==> src/rtl/addn_serial.sv <==
// addn_serial: multi-cycle ripple adder. Each RUN cycle adds DIGIT bits of
// both operands plus a registered carry, so only one DIGIT-wide adder slice is
// needed for a WIDTH-bit add. The handshake on both sides is valid/ready.
//
// Optional feature macro: ADDN_SERIAL_SUB_EN
//   When defined, an extra `sub` input is sampled together with the operands.
//   sub=1 computes a + ~b + 1, ignoring carry_in; carry_out=1 then means no borrow.
module addn_serial #(
    parameter int WIDTH = 8,
    parameter int DIGIT = 1
) (
    input  logic             clk,
    input  logic             rst_n,
    input  logic             in_valid,
    output logic             in_ready,
    input  logic [WIDTH-1:0] a,
    input  logic [WIDTH-1:0] b,
    input  logic             carry_in,
`ifdef ADDN_SERIAL_SUB_EN
    input  logic             sub,
`endif
    output logic             out_valid,
    input  logic             out_ready,
    output logic [WIDTH-1:0] out,
    output logic             carry_out,
    output logic             overflow
);

    localparam int STEPS = WIDTH / DIGIT;
    localparam int CW    = (STEPS > 1) ? $clog2(STEPS) : 1;
    localparam logic [CW-1:0] LAST = CW'(STEPS - 1);

    typedef enum logic [1:0] {
        IDLE = 2'd0,
        RUN  = 2'd1,
        DONE = 2'd2
    } state_t;

    state_t           state;
    logic [WIDTH-1:0] a_sh;
    logic [WIDTH-1:0] b_sh;
    logic             carry;
    logic [CW-1:0]    cnt;

    // Operand and carry values captured at accept. In subtract mode, b is
    // inverted and the carry is forced to 1. This gives a + ~b + 1 on the
    // same add path.
    logic [WIDTH-1:0] b_load;
    logic             c_load;

`ifdef ADDN_SERIAL_SUB_EN
    // Select between add and subtract operand forms at accept time
    always_comb begin
        b_load = sub ? ~b : b;
        c_load = sub ? 1'b1 : carry_in;
    end
`else
    // Add-only build: operands pass straight through
    always_comb begin
        b_load = b;
        c_load = carry_in;
    end
`endif

    // Single DIGIT-wide adder slice working on the low digit of each operand
    logic [DIGIT:0] dsum;
    logic           msb_cin;

    // Digit sum plus the carry into the digit's top bit. On the final step,
    // that top bit is the word's MSB, which is used for signed overflow.
    always_comb begin
        dsum    = {1'b0, a_sh[DIGIT-1:0]} + {1'b0, b_sh[DIGIT-1:0]}
                + {{DIGIT{1'b0}}, carry};
        msb_cin = dsum[DIGIT-1] ^ a_sh[DIGIT-1] ^ b_sh[DIGIT-1];
    end

    // Control FSM and datapath with registered handshake and result outputs
    always_ff @(posedge clk or negedge rst_n) begin
        if (!rst_n) begin
            state     <= IDLE;
            in_ready  <= 1'b1;
            out_valid <= 1'b0;
            out       <= '0;
            carry_out <= 1'b0;
            overflow  <= 1'b0;
            a_sh      <= '0;
            b_sh      <= '0;
            carry     <= 1'b0;
            cnt       <= '0;
        end else begin
            case (state)
                IDLE: begin
                    if (in_valid) begin
                        a_sh     <= a;
                        b_sh     <= b_load;
                        carry    <= c_load;
                        cnt      <= '0;
                        in_ready <= 1'b0;
                        state    <= RUN;
                    end
                end
                RUN: begin
                    // Sum digits enter at the MSB end. After STEPS shifts,
                    // the first digit has reached bit 0.
                    out   <= WIDTH'({dsum[DIGIT-1:0], out} >> DIGIT);
                    a_sh  <= a_sh >> DIGIT;
                    b_sh  <= b_sh >> DIGIT;
                    carry <= dsum[DIGIT];
                    cnt   <= cnt + 1'b1;
                    if (cnt == LAST) begin
                        carry_out <= dsum[DIGIT];
                        overflow  <= msb_cin ^ dsum[DIGIT];
                        out_valid <= 1'b1;
                        state     <= DONE;
                    end
                end
                DONE: begin
                    // Input and output are not bypassed: the block reopens
                    // only after the result has been taken.
                    if (out_ready) begin
                        out_valid <= 1'b0;
                        in_ready  <= 1'b1;
                        state     <= IDLE;
                    end
                end
                default: begin
                    out_valid <= 1'b0;
                    in_ready  <= 1'b1;
                    state     <= IDLE;
                end
            endcase
        end
    end

endmodule

==> config.mk <==
export PLATFORM = asap7
export DESIGN_NAME = addn_serial
export DESIGN_NICKNAME = d
export VERILOG_FILES = /design/src/rtl/addn_serial.sv
export SDC_FILE = /design/constraint.sdc
export NUM_CORES = 1
export LEC_CHECK = 0
export BUFFER_PORTS_ARGS = -buffer_cell BUFx2_ASAP7_75t_R
export CAP_MARGIN = 20
export CORE_ASPECT_RATIO = 0.7
export CORE_MARGIN = 0.75
export CORE_UTILIZATION = 32
export CORNER = TC
export DETAILED_ROUTE_END_ITERATION = 10
export PLACE_DENSITY_LB_ADDON = 0.15
export SETUP_SLACK_MARGIN = 15.0
export SLEW_MARGIN = 40
export SYNTH_ARGS = -nofsm -noshare
export SYNTH_HDL_FRONTEND = slang
export SYNTH_SLANG_ARGS = --single-unit
==> constraint.sdc <==
# times in ps, capacitances in fF
create_clock -name clk -period 215 [get_ports clk]
set_clock_uncertainty 15 [all_clocks]
set_input_delay 10.75 -clock clk [delete_from_list [all_inputs] [get_ports clk]]
set_output_delay 10.75 -clock clk [all_outputs]
set_load 2 [all_outputs]
---- Word level (Yosys, flattened, before mapping) ----
Cells that the tools add are included.
word-level totals
  bits in registers ....................... 34
  input port bits ......................... 21
  output and inout port bits .............. 12
  logic and storage cells ................. 49
cells by class
  $add $sub $neg .......................... 3
  equal/unequal tests ..................... 6
  multiplexer cells ....................... 18
  bitwise operators ....................... 5
  reduce and logical (&&, ||, !) cells .... 7
operator list
  operator                                        number
  case mux 8 bit (2 select lines)                 2
  two-way mux 8 bit                               2
  AND reduction 3 bit                             3
  two-way mux 2 bit                               3
  inequality test 2 bit (second input constant)   3
  case mux 1 bit (3 select lines)                 2
  case mux 2 bit (3 select lines)                 1
  case mux 3 bit (2 select lines)                 1
  two-way mux 1 bit                               5
  AND reduction 2 bit                             2
  adder 3 x 1 -> 3 bit (second input constant)    1
  == test 3 bit (second input constant)           1
  two-way mux 3 bit                               1
  XOR 1 bit                                       3
  adder 1 x 1 -> 2 bit                            1
  adder 2 x 1 -> 2 bit                            1
  == test 2 x 1 -> 1 bit (second input constant)  1
  == test 2 bit (second input constant)           1
  zero test 2 bit                                 1
  inverter 1 bit                                  2
  case mux 1 bit (2 select lines)                 1
  nonzero test 2 bit                              1

---- Depth between registers and ports, before layout ----
Gate-level depths: netlist of the first run.
  depth after elaboration ................. 5
  depth in mapped cells ................... 6

---- Least setup slack after synthesis of the first run ----
OpenSTA, ideal clock, no wires.
  kind .................................... register -> register
  from .................................... register carry
  to ...................................... register carry
  setup time .............................. 25.9 ps
  arrival ................................. 194.2 ps
  required time ........................... 174.1 ps
  path slack .............................. -20.1 ps
  cell stages (with the launch flop) ...... 6
  path buffers ............................ 0
  period minus slack after synthesis ...... 235.1 ps
  cells stage by stage .................... DFFASRHQNx1 INVx1 FAx1 OR3x1 OA211x2 AOI21x1
between the ends
  longest elaborated chain between the ends .. 2
RTL lines
  element                          line  source
  from (decl)                      42    logic carry;
  from (signal assigned)           96    carry <= c_load;
  from (signal assigned)           108   carry <= dsum[DIGIT];
  adder 2 x 1 -> 2 bit             73    + {{DIGIT{1'b0}}, carry};
  case mux 1 bit (2 select lines)  91    case (state)
No other way between the ends.
A chain may end at the register's enable or synchronous reset.

---- Worst setup path after layout of the first run ----
  from .................................... register state[0]
  to ...................................... register b_sh[1]
between the ends
  longest elaborated chain between the ends .. 3
  elaborated cells on any way between the ends .. 6
  those cells by class .................... eq/ne (2); mux (1); reduce/logical (3)
RTL lines
  element                                                                line  source
  from (decl)                                                            39    state_t state;
  from (signal assigned)                                                 80    state <= IDLE;
  from (signal assigned)                                                 99    state <= RUN;
  from (signal assigned)                                                 114   state <= DONE;
  == test 2 x 1 -> 1 bit or zero test 2 bit (tied branches)              91
  nonzero test 2 bit (no line) or inequality test 2 bit (tied branches)  --
  AND reduction 2 bit (no line)                                          --
  to (signal assigned)                                                   95    b_sh <= b_load;
  to (signal assigned)                                                   107   b_sh <= b_sh >> DIGIT;
  to (decl)                                                              41    logic [WIDTH-1:0] b_sh;
Parallel ways exist; a longest one is shown, timed or not.

==> reports/results.txt, run 1 <==
vias - 2,088
status - complete, but fails checks
maximum vdd ir drop - 11.9 mV
htree depth - 2
CTS tree - done
final core occ - 0.477
Tightest Hold Check Type - in -> reg
post-synthesis cell type count - 22
commonest non-fill, non-tap cell in the layout - BUFx2
commonest non-fill, non-tap cells in the layout - BUFx2, INVx1, DFFASRHQNx1, TIEHIx1, OR3x1
Final setup viols - 28
M3 routed wirelength - 246 um
hold endpoint - out_valid
Bufs and invs on worst path - 1
synthesized instance count - 176
hold path depth - 6
Clock transition at path regs - 21 ps
Port Buffers - 32
worst r2r dst - b_sh[1]
Initial DRT Pass Iterations - 4
Net Sw Frac - 0.356
largest net degree at the start of global routing - 20
routed vias/inst - 5.77
part of the power in registers - 0.302
worst-path maximum fanout - 10
#FFs+latches synth - 34
Die Wd - 12.2 um
Synth warnings - 1
Worst EP required - 237 ps
Worst-Skew Late Latency - 54 ps
failing checks - setup timing
grt total ovfl - 0
Clock Sinks - 34
total power - 1.24 mW
syn_area_per_cell - 0.145 um2
CP peak stage delay - 75 ps
Power Density - 33,600 mW/mm2
setup slack, reg-to-reg - -9 ps
DRT iter0 DRCs - 20
# DRC - 0
net load switching power - 0.441 mW
ant diodes - 0
worst r2r path cells - 4
die area - 109 um2
global-route wire length before repair - 893 um
P&R area growth vs syn - 44.8%
leakage power - 26.6 nW
fin nets - 329
Max Transition Viols Final - 0
Clock Tree Root - BUFx4
Top Ports - 33
die span in y - 8.97 um
Hold Crit Start - out_ready
Post-Place Cells - 303
M2 Routed Length - 239 um
startpoint class of the critical path - register
final period utilization - 1.04
Tightest Pin Transition - 72.3 ps
CP Capture Type - register
Longest Clk Path Bufs - 2
family with the most delay on the worst path - flip-flops
Max Cap Viol - 0
Crit Path Category - reg -> reg
Post-DP Area - 31.6 um2
Final Hold Fails - 0
vias in the first global route - 1,958
Routed Wire Length - 542 um
worst hold slack - 4.78 ps
Clk pwr share - 0.116
slowest CP cell - DFFASRHQNx1
Final WS setup - -9.41 ps
reg-to-reg startpoint - state[0]
Comb pwr share - 0.582
RSZ-0062 raised after global routing - yes
fin area - 37.0 um2
Core Area - 77.6 um2
HPWL Detailed - 347 um
Rel. slew slack - 0.774
initial core utilization - 0.329
M4 WL - 37 um
Placer Congestion - 0.534
post-synthesis instance area - 25.5 um2
total track usage - 0.0653
final worst path period need - 224 ps
CP cell instances - BUFx3, OR3x1, OA211x2, AOI21x1
cell-internal power - 0.799 mW
Arr. time, crit path - 247 ps
non-filler instance count after layout - 362
Wirelength per Cell - 1.50 um
cts bufs inserted - 5
row count - 27
sequential area share after synthesis - 0.505
share of layout cells above drive strength 1 - 0.477
Final ANT Viol Nets - 0
f_max - 4460 MHz
[synth_stat cells (all sizes together)]
cell,number,share of area
INV,38,0.068
DFFASRHQN,34,0.50
BUF,12,0.050
OR4,1,0.0040
AOI21,15,0.069
OR3,24,0.082
TIEHI,1,0.0017
OA211,15,0.069
FA,1,0.0080
AO32,3,0.014
XOR2,1,0.0063
OAI21,5,0.023
OA21,14,0.056
AO21,3,0.010
NAND2,6,0.021
AND2,2,0.0091
AOI22,1,0.0057
[power groups by stage]
stage | logic (mW) | registers [mW] | clock network (mW)
floorplan | 0.540 | 0.380 | 0
global placement | 0.651 | 0.380 | 0
detailed placement | 0.653 | 0.380 | 0
CTS | 0.706 | 0.376 | 0.146
global route | 0.761 | 0.382 | 0.153
finish | 0.722 | 0.375 | 0.144
[kinds of logic after synthesis]
| family | count (synthesis) | synth area share |
|---|---|---|
| buffers and inverters | 50 | 0.118 |
| flip-flops | 34 | 0.505 |
| AO/OA/AOI/OAI | 56 | 0.246 |
| AND/OR/NAND/NOR | 33 | 0.116 |
| adder cells (fa/ha/maj) | 1 | 0.00800 |
| other | 1 | 0.00171 |
| XOR/XNOR | 1 | 0.00628 |
[worst max-delay path by stage]
| stage | end | cells past startpoint | slack (ps) | start |
|---|---|---|---|---|
| after detailed placement | state[1] | 4 | -10 | state[0] |
| after global routing | b_sh[3] | 4 | -15 | state[0] |
| final | b_sh[1] | 4 | -9 | state[0] |
| after CTS | b_sh[3] | 4 | -9 | state[0] |
| after floorplan | carry | 5 | -19 | carry |
| after global placement | state[1] | 4 | -11 | state[0] |
[worst register-to-register path, delay by kind of cell (launching register included)]
kind | cells | stage delay [ps]
compound gates | 2 | 49
buf+inv | 1 | 37
simple gates | 1 | 32
flops | 1 | 75
[cell type report]
| cell class | count | area [um2] |
|---|---|---|
| fillers | 441 | 40.6 |
| tie cells | 34 | 1.49 |
| well taps | 54 | 1.57 |
| flip-flops and latches | 34 | 12.9 |
| clock buffers | 8 | 0.962 |
| repair buffers | 100 | 8.18 |
| multi-input cells | 94 | 10.1 |
| inverters | 38 | 1.78 |
[timing repair]
action,CTS,global route
gates resized for setup,9,5
hold buffers,43,0
gates cloned,3,1
setup buffers,2,2
setup endpoints to repair,30,33
pin swaps,3,3
endpoints found under the hold margin,54,0
[flip-flops by register name, summed over array words and instances (netlist names)]
signal,cells
cnt,3
a_sh,8
carry,1
carry_out,1
out,8
b_sh,8
out_valid,1
overflow,1
in_ready,1
state,2
[metrics by stage]
step                      setup TNS (ps)  worst slack (ps)
after detailed placement            -155             -10.1
after floorplan                     -152             -18.9
after global placement              -134             -11.4
after CTS                           -119             -8.97
after global routing                -292             -14.9
final                               -155             -9.41
[routing by layer]
| metal | part of all wire | global-route usage |
|---|---|---|
| M3 | 0.45 | 0.119 |
| M7 | 0 | 0 |
| M6 | 0 | 0 |
| M2 | 0.44 | 0.160 |
| M5 | 0.035 | 0.0217 |
| M4 | 0.068 | 0.0197 |
No activity file was read; power rests on OpenSTA's default activity.
==> run 2: changes to the inputs <==
- SKIP_CTS_REPAIR_TIMING: unset -> 1
- TNS_END_PERCENT: unset -> 30
==> run 2 against run 1 <==
Compared with the run above:
- the flow finishes with violations (hold timing, setup timing)
- die area is the same
- non-clock buffer count did not move
- utilization down 0.38 points
- critical path depth rose by 1
- via count up 2.4%
- count of clock-buffer cells in the layout did not move
- sequential share of layout area grew 0.28 points
- largest power group unchanged
- highest routed layer unchanged
==> reports/results.txt, run 2 (synthesis results as in run 1) <==
vias in the first global route - 1,715 (-12%)
# DRC - 0 (unchanged)
final period utilization - 1.07 (+0.0229)
Arr. time, crit path - 254 ps (+7 ps)
Final setup viols - 28 (unchanged)
Clock Sinks - 34 (unchanged)
commonest non-fill, non-tap cells in the layout - BUFx2, INVx1, DFFASRHQNx1, TIEHIx1, OR3x1
Core Area - 77.6 um2 (unchanged)
maximum vdd ir drop - 11.0 mV (-7.8%)
P&R area growth vs syn - 43.6%
worst hold slack - -0.485 ps (-5.27 ps)
Tightest Hold Check Type - in -> async
Max Transition Viols Final - 0 (unchanged)
f_max - 4360 MHz (-2.1%)
routed vias/inst - 5.93 (+2.7%)
M2 Routed Length - 274 um (+15%)
fin area - 36.7 um2 (-0.79%)
ant diodes - 0 (unchanged)
Crit Path Category - reg -> reg
largest net degree at the start of global routing - 24 (+20%)
initial core utilization - 0.329 (unchanged)
RSZ-0062 raised after global routing - yes
status - complete, but fails checks
Die Wd - 12.2 um (unchanged)
setup slack, reg-to-reg - -14 ps (-5 ps)
Tightest Pin Transition - 105 ps (+33.2 ps)
leakage power - 25.9 nW (-2.5%)
Top Ports - 33 (unchanged)
die area - 109 um2 (unchanged)
final worst path period need - 229 ps (+4.92 ps)
Post-DP Area - 31.8 um2 (+0.74%)
Placer Congestion - 0.542 (+1.5%)
Routed Wire Length - 559 um (+3.1%)
Longest Clk Path Bufs - 2 (unchanged)
row count - 27 (unchanged)
Final Hold Fails - 2 (+2)
CTS tree - done
global-route wire length before repair - 813 um (-9.0%)
startpoint class of the critical path - register
commonest non-fill, non-tap cell in the layout - BUFx2
Max Cap Viol - 0 (unchanged)
pre-CTS setup slack - -12.9 ps (-2.83 ps)
Power Density - 33,600 mW/mm2 (+0.14%)
cts bufs inserted - 5 (unchanged)
CP Capture Type - register
registers with the most flip-flops - a_sh (8), b_sh (8), out (8)
Initial DRT Pass Iterations - 2 (-2)
Clock transition at path regs - 21 ps (about the same)
Rel. slew slack - 0.670 (-0.104)
Worst-Skew Late Latency - 55 ps (about the same)
total track usage - 0.0599 (-0.00538)
Worst EP required - 240 ps (+2 ps)
Wirelength per Cell - 1.55 um (+3.4%)
HPWL Detailed - 353 um (+1.6%)
die span in y - 8.97 um (unchanged)
grt total ovfl - 0 (unchanged)
Final ANT Viol Nets - 0 (unchanged)
Port Buffers - 32 (unchanged)
htree depth - 2 (unchanged)
vias - 2,139 (+2.4%)
Final WS setup - -14.3 ps (-4.92 ps)
Clock Tree Root - BUFx4
failing checks - hold timing, setup timing
total power - 1.23 mW (-0.65%)
DRT iter0 DRCs - 42 (+110%)
M4 WL - 28 um (-24%)
share of layout cells above drive strength 1 - 0.476 (-0.00170)
fin nets - 328 (-0.30%)
M3 routed wirelength - 243 um (-1.2%)
worst-path maximum fanout - 20 (+10)
-- run 2: changes by cell type in the layout (fill, tap and decap cells not counted), sizes merged --
cell  previous run  this run
AND2             4         3
-- run 2: report_power, final --
part | switching (mW) | internal [mW]
registers | 0.0555 | 0.321
logic | 0.320 | 0.384
clock network | 0.0638 | 0.0884
total | 0.439 | 0.793
-- run 2: per-stage QoR --
stage               setup TNS, ps  std cells   util
finish                       -250        361  0.473
floorplan                    -182        209      -
detailed placement           -219        307  0.410
global placement             -165        307  0.410
global route                 -422        361  0.473
CTS                          -242        315  0.424
-- run 2: critical path, stage by stage (launching register included) --
cell	delay [ps]
DFFASRHQNx1	69
BUFx3	28
INVx6	15
OR3x2	47
NAND2x1	15
OA21x2	23
-- run 2: worst paths after layout --
check / startpoint / to / cells after the start
min: rst_n / out[5] / 5
min reg2reg: a_sh[4] / a_sh[4] / 1
min in group clk: out_ready / state[1] / 6
max reg2reg: state[1] / overflow / 5
max: state[1] / overflow / 5
max in group asynchronous: rst_n / in_ready / 5
-- run 2: area by class of cell --
class	instances	area, um2
fillers	438	40.9
flip-flops and latches	34	12.9
multi-input cells	93	9.89
repair buffers	100	8.03
inverters	38	1.76
well taps	54	1.57
tie cells	34	1.49
clock buffers	8	1.04
-- run 2: layer usage --
| metal | vias to the layer above | part of all wire | global-route usage |
|---|---|---|---|
| M1 | 807 | - | - |
| M2 | 1228 | 0.49 | 0.153 |
| M3 | 78 | 0.43 | 0.101 |
| M4 | 26 | 0.050 | 0.0204 |
| M5 | 0 | 0.023 | 0.0202 |
| M6 | 0 | 0 | 0 |
| M7 | - | 0 | 0 |
==> run 3: changes to the inputs <==
- REMOVE_ABC_BUFFERS: unset -> 1
==> run 3 against run 2 <==
Compared with the run above:
- the run ends with setup timing unresolved
- largest power group unchanged
- clock power shrank 5%
- global-route usage is 0.25 points lower
- flip-flop and latch count unchanged
- via count down 4.7%
- setup slack gained 0.94 ps
- sequential power fell by 1%
- utilization decreased by 0.92 points
- non-clock buffer count is 6 lower
- combinational power is 3.7% lower
- highest routed layer unchanged
- total power is 3.0% lower
- critical path type unchanged
- largest cell class unchanged
- critical path depth is 1 lower
- wire length is 10% lower
==> reports/results.txt, run 3 (synthesis results as in run 1) <==
status - complete, but fails checks
failing checks - setup timing
vias - 2,038 (-4.7%)
Clock Sinks - 34 (unchanged)
P&R area growth vs syn - 40.8%
Max Cap Viol - 0 (unchanged)
Tightest Pin Transition - 66.2 ps (-39.3 ps)
M4 WL - 39 um (+39%)
initial core utilization - 0.329 (unchanged)
startpoint class of the critical path - register
total track usage - 0.0574 (-0.00245)
Initial DRT Pass Iterations - 3 (+1)
Clock transition at path regs - 21 ps (about the same)
worst-path maximum fanout - 29 (+45%)
Final Hold Fails - 0 (-2)
multi-input logic area - 9.64 um2 (-2.5%)
commonest non-fill, non-tap cell in the layout - BUFx2
Port Buffers - 32 (unchanged)
Clock Tree Root - BUFx4
final period utilization - 1.06 (-0.00436)
grt total ovfl - 0 (unchanged)
pre-CTS setup slack - -13.2 ps (-0.275 ps)
Power Density - 33,200 mW/mm2 (-1.1%)
leakage power - 24.9 nW (-3.8%)
Wirelength per Cell - 1.42 um (-8.3%)
slowest CP cell - DFFASRHQNx1
die area - 109 um2 (unchanged)
global-route wire length before repair - 783 um (-3.7%)
ant diodes - 0 (unchanged)
Core Area - 77.6 um2 (unchanged)
Final setup viols - 18 (-36%)
Final ANT Viol Nets - 0 (unchanged)
Die Wd - 12.2 um (unchanged)
commonest non-fill, non-tap cells in the layout - BUFx2, INVx1, DFFASRHQNx1, TIEHIx1, OR3x1
Worst EP required - 237 ps (-3 ps)
Fillers - 454 (+3.7%)
Longest Clk Path Bufs - 2 (unchanged)
routed vias/inst - 5.77 (-2.6%)
M3 routed wirelength - 234 um (-3.7%)
Final WS setup - -13.4 ps (+0.938 ps)
htree depth - 2 (unchanged)
Top Ports - 33 (unchanged)
CP Capture Type - register
largest net degree at the start of global routing - 30 (+25%)
f_max - 4380 MHz (+0.41%)
Tightest Hold Check Type - in -> reg
Routed Wire Length - 501 um (-10%)
maximum vdd ir drop - 10.1 mV (-8.2%)
fin nets - 320 (-2.4%)
Rel. slew slack - 0.793 (+0.123)
Crit Path Category - reg -> reg
row count - 27 (unchanged)
CP cell instances - BUFx10, OR3x2, NAND2x1, OA21x2
setup TNS - -155 ps (+95.4 ps)
RSZ-0062 raised after global routing - yes
CTS tree - done
worst hold slack - 3.56 ps (+4.05 ps)
vias in the first global route - 1,754 (+2.3%)
max layer used - M5
cts bufs inserted - 5 (unchanged)
sequential cell area - 12.9 um2 (unchanged)
# DRC - 0 (unchanged)
Placer Congestion - 0.512 (-5.5%)
registers with the most flip-flops - a_sh (8), b_sh (8), out (8)
CP peak stage delay - 70 ps (about the same)
Arr. time, crit path - 251 ps (-4 ps)
final worst path period need - 228 ps (-0.938 ps)
M2 Routed Length - 215 um (-22%)
HPWL Detailed - 328 um (-7.0%)
Max Transition Viols Final - 0 (unchanged)
die span in y - 8.97 um (unchanged)
Worst-Skew Late Latency - 54 ps (about the same)
DRT iter0 DRCs - 37 (-12%)
share of layout cells above drive strength 1 - 0.462 (-0.0140)
run 3: cell types whose count changed in the layout (fill, tap and decap cells not counted), sizes merged:
| cell | change |
|---|---|
| BUF | -6 |
| OA21 | -1 |
| AND2 | -1 |
run 3: per-layer routing:
layer,up-vias,GRT usage
M2,1136,0.137
M7,-,0
M4,20,0.0237
M3,94,0.104
M6,0,0
M1,788,-
M5,0,0.0174
run 3: critical path: cells and delay by family (launching register included):
kind | cells | cell delay (ps)
flops | 1 | 70
simple gates | 2 | 63
buf+inv | 1 | 38
compound gates | 1 | 23
run 3: layout make-up:
type,count,share of cell area
timing repair buffer,94,0.213
clock buffer,8,0.0268
tap,54,0.0438
sequential,34,0.358
multi-input combinational,91,0.268
tie,34,0.0414
inverter,38,0.0487
run 3: worst paths after layout:
check | from | end | slack [ps] | cells after the start
setup / recovery | state[0] | overflow | -13 | 4
hold reg to reg | a_sh[6] | a_sh[6] | 42 | 1
min in group asynchronous | rst_n | out[7] | 4 | 5
hold / removal | in_valid | b_sh[7] | 4 | 4
max in group asynchronous | rst_n | b_sh[6] | 116 | 6
setup reg to reg | state[0] | overflow | -13 | 4
run 3: stage by stage:
step	instance area (um2)	power, mW	std cells	utilization
CTS	32.6	1.18	310	0.420
global route	36.0	1.26	353	0.464
finish	36.0	1.20	353	0.464
global placement	31.6	1.03	302	0.408
floorplan	25.7	0.861	197	-
detailed placement	31.6	1.03	302	0.408
run 3: where the power goes:
group	internal (mW)	switching [mW]	total [mW]
sequential	0.321	0.0518	0.373
combinational	0.369	0.309	0.678
clock	0.0814	0.0627	0.144
total	0.771	0.424	1.20
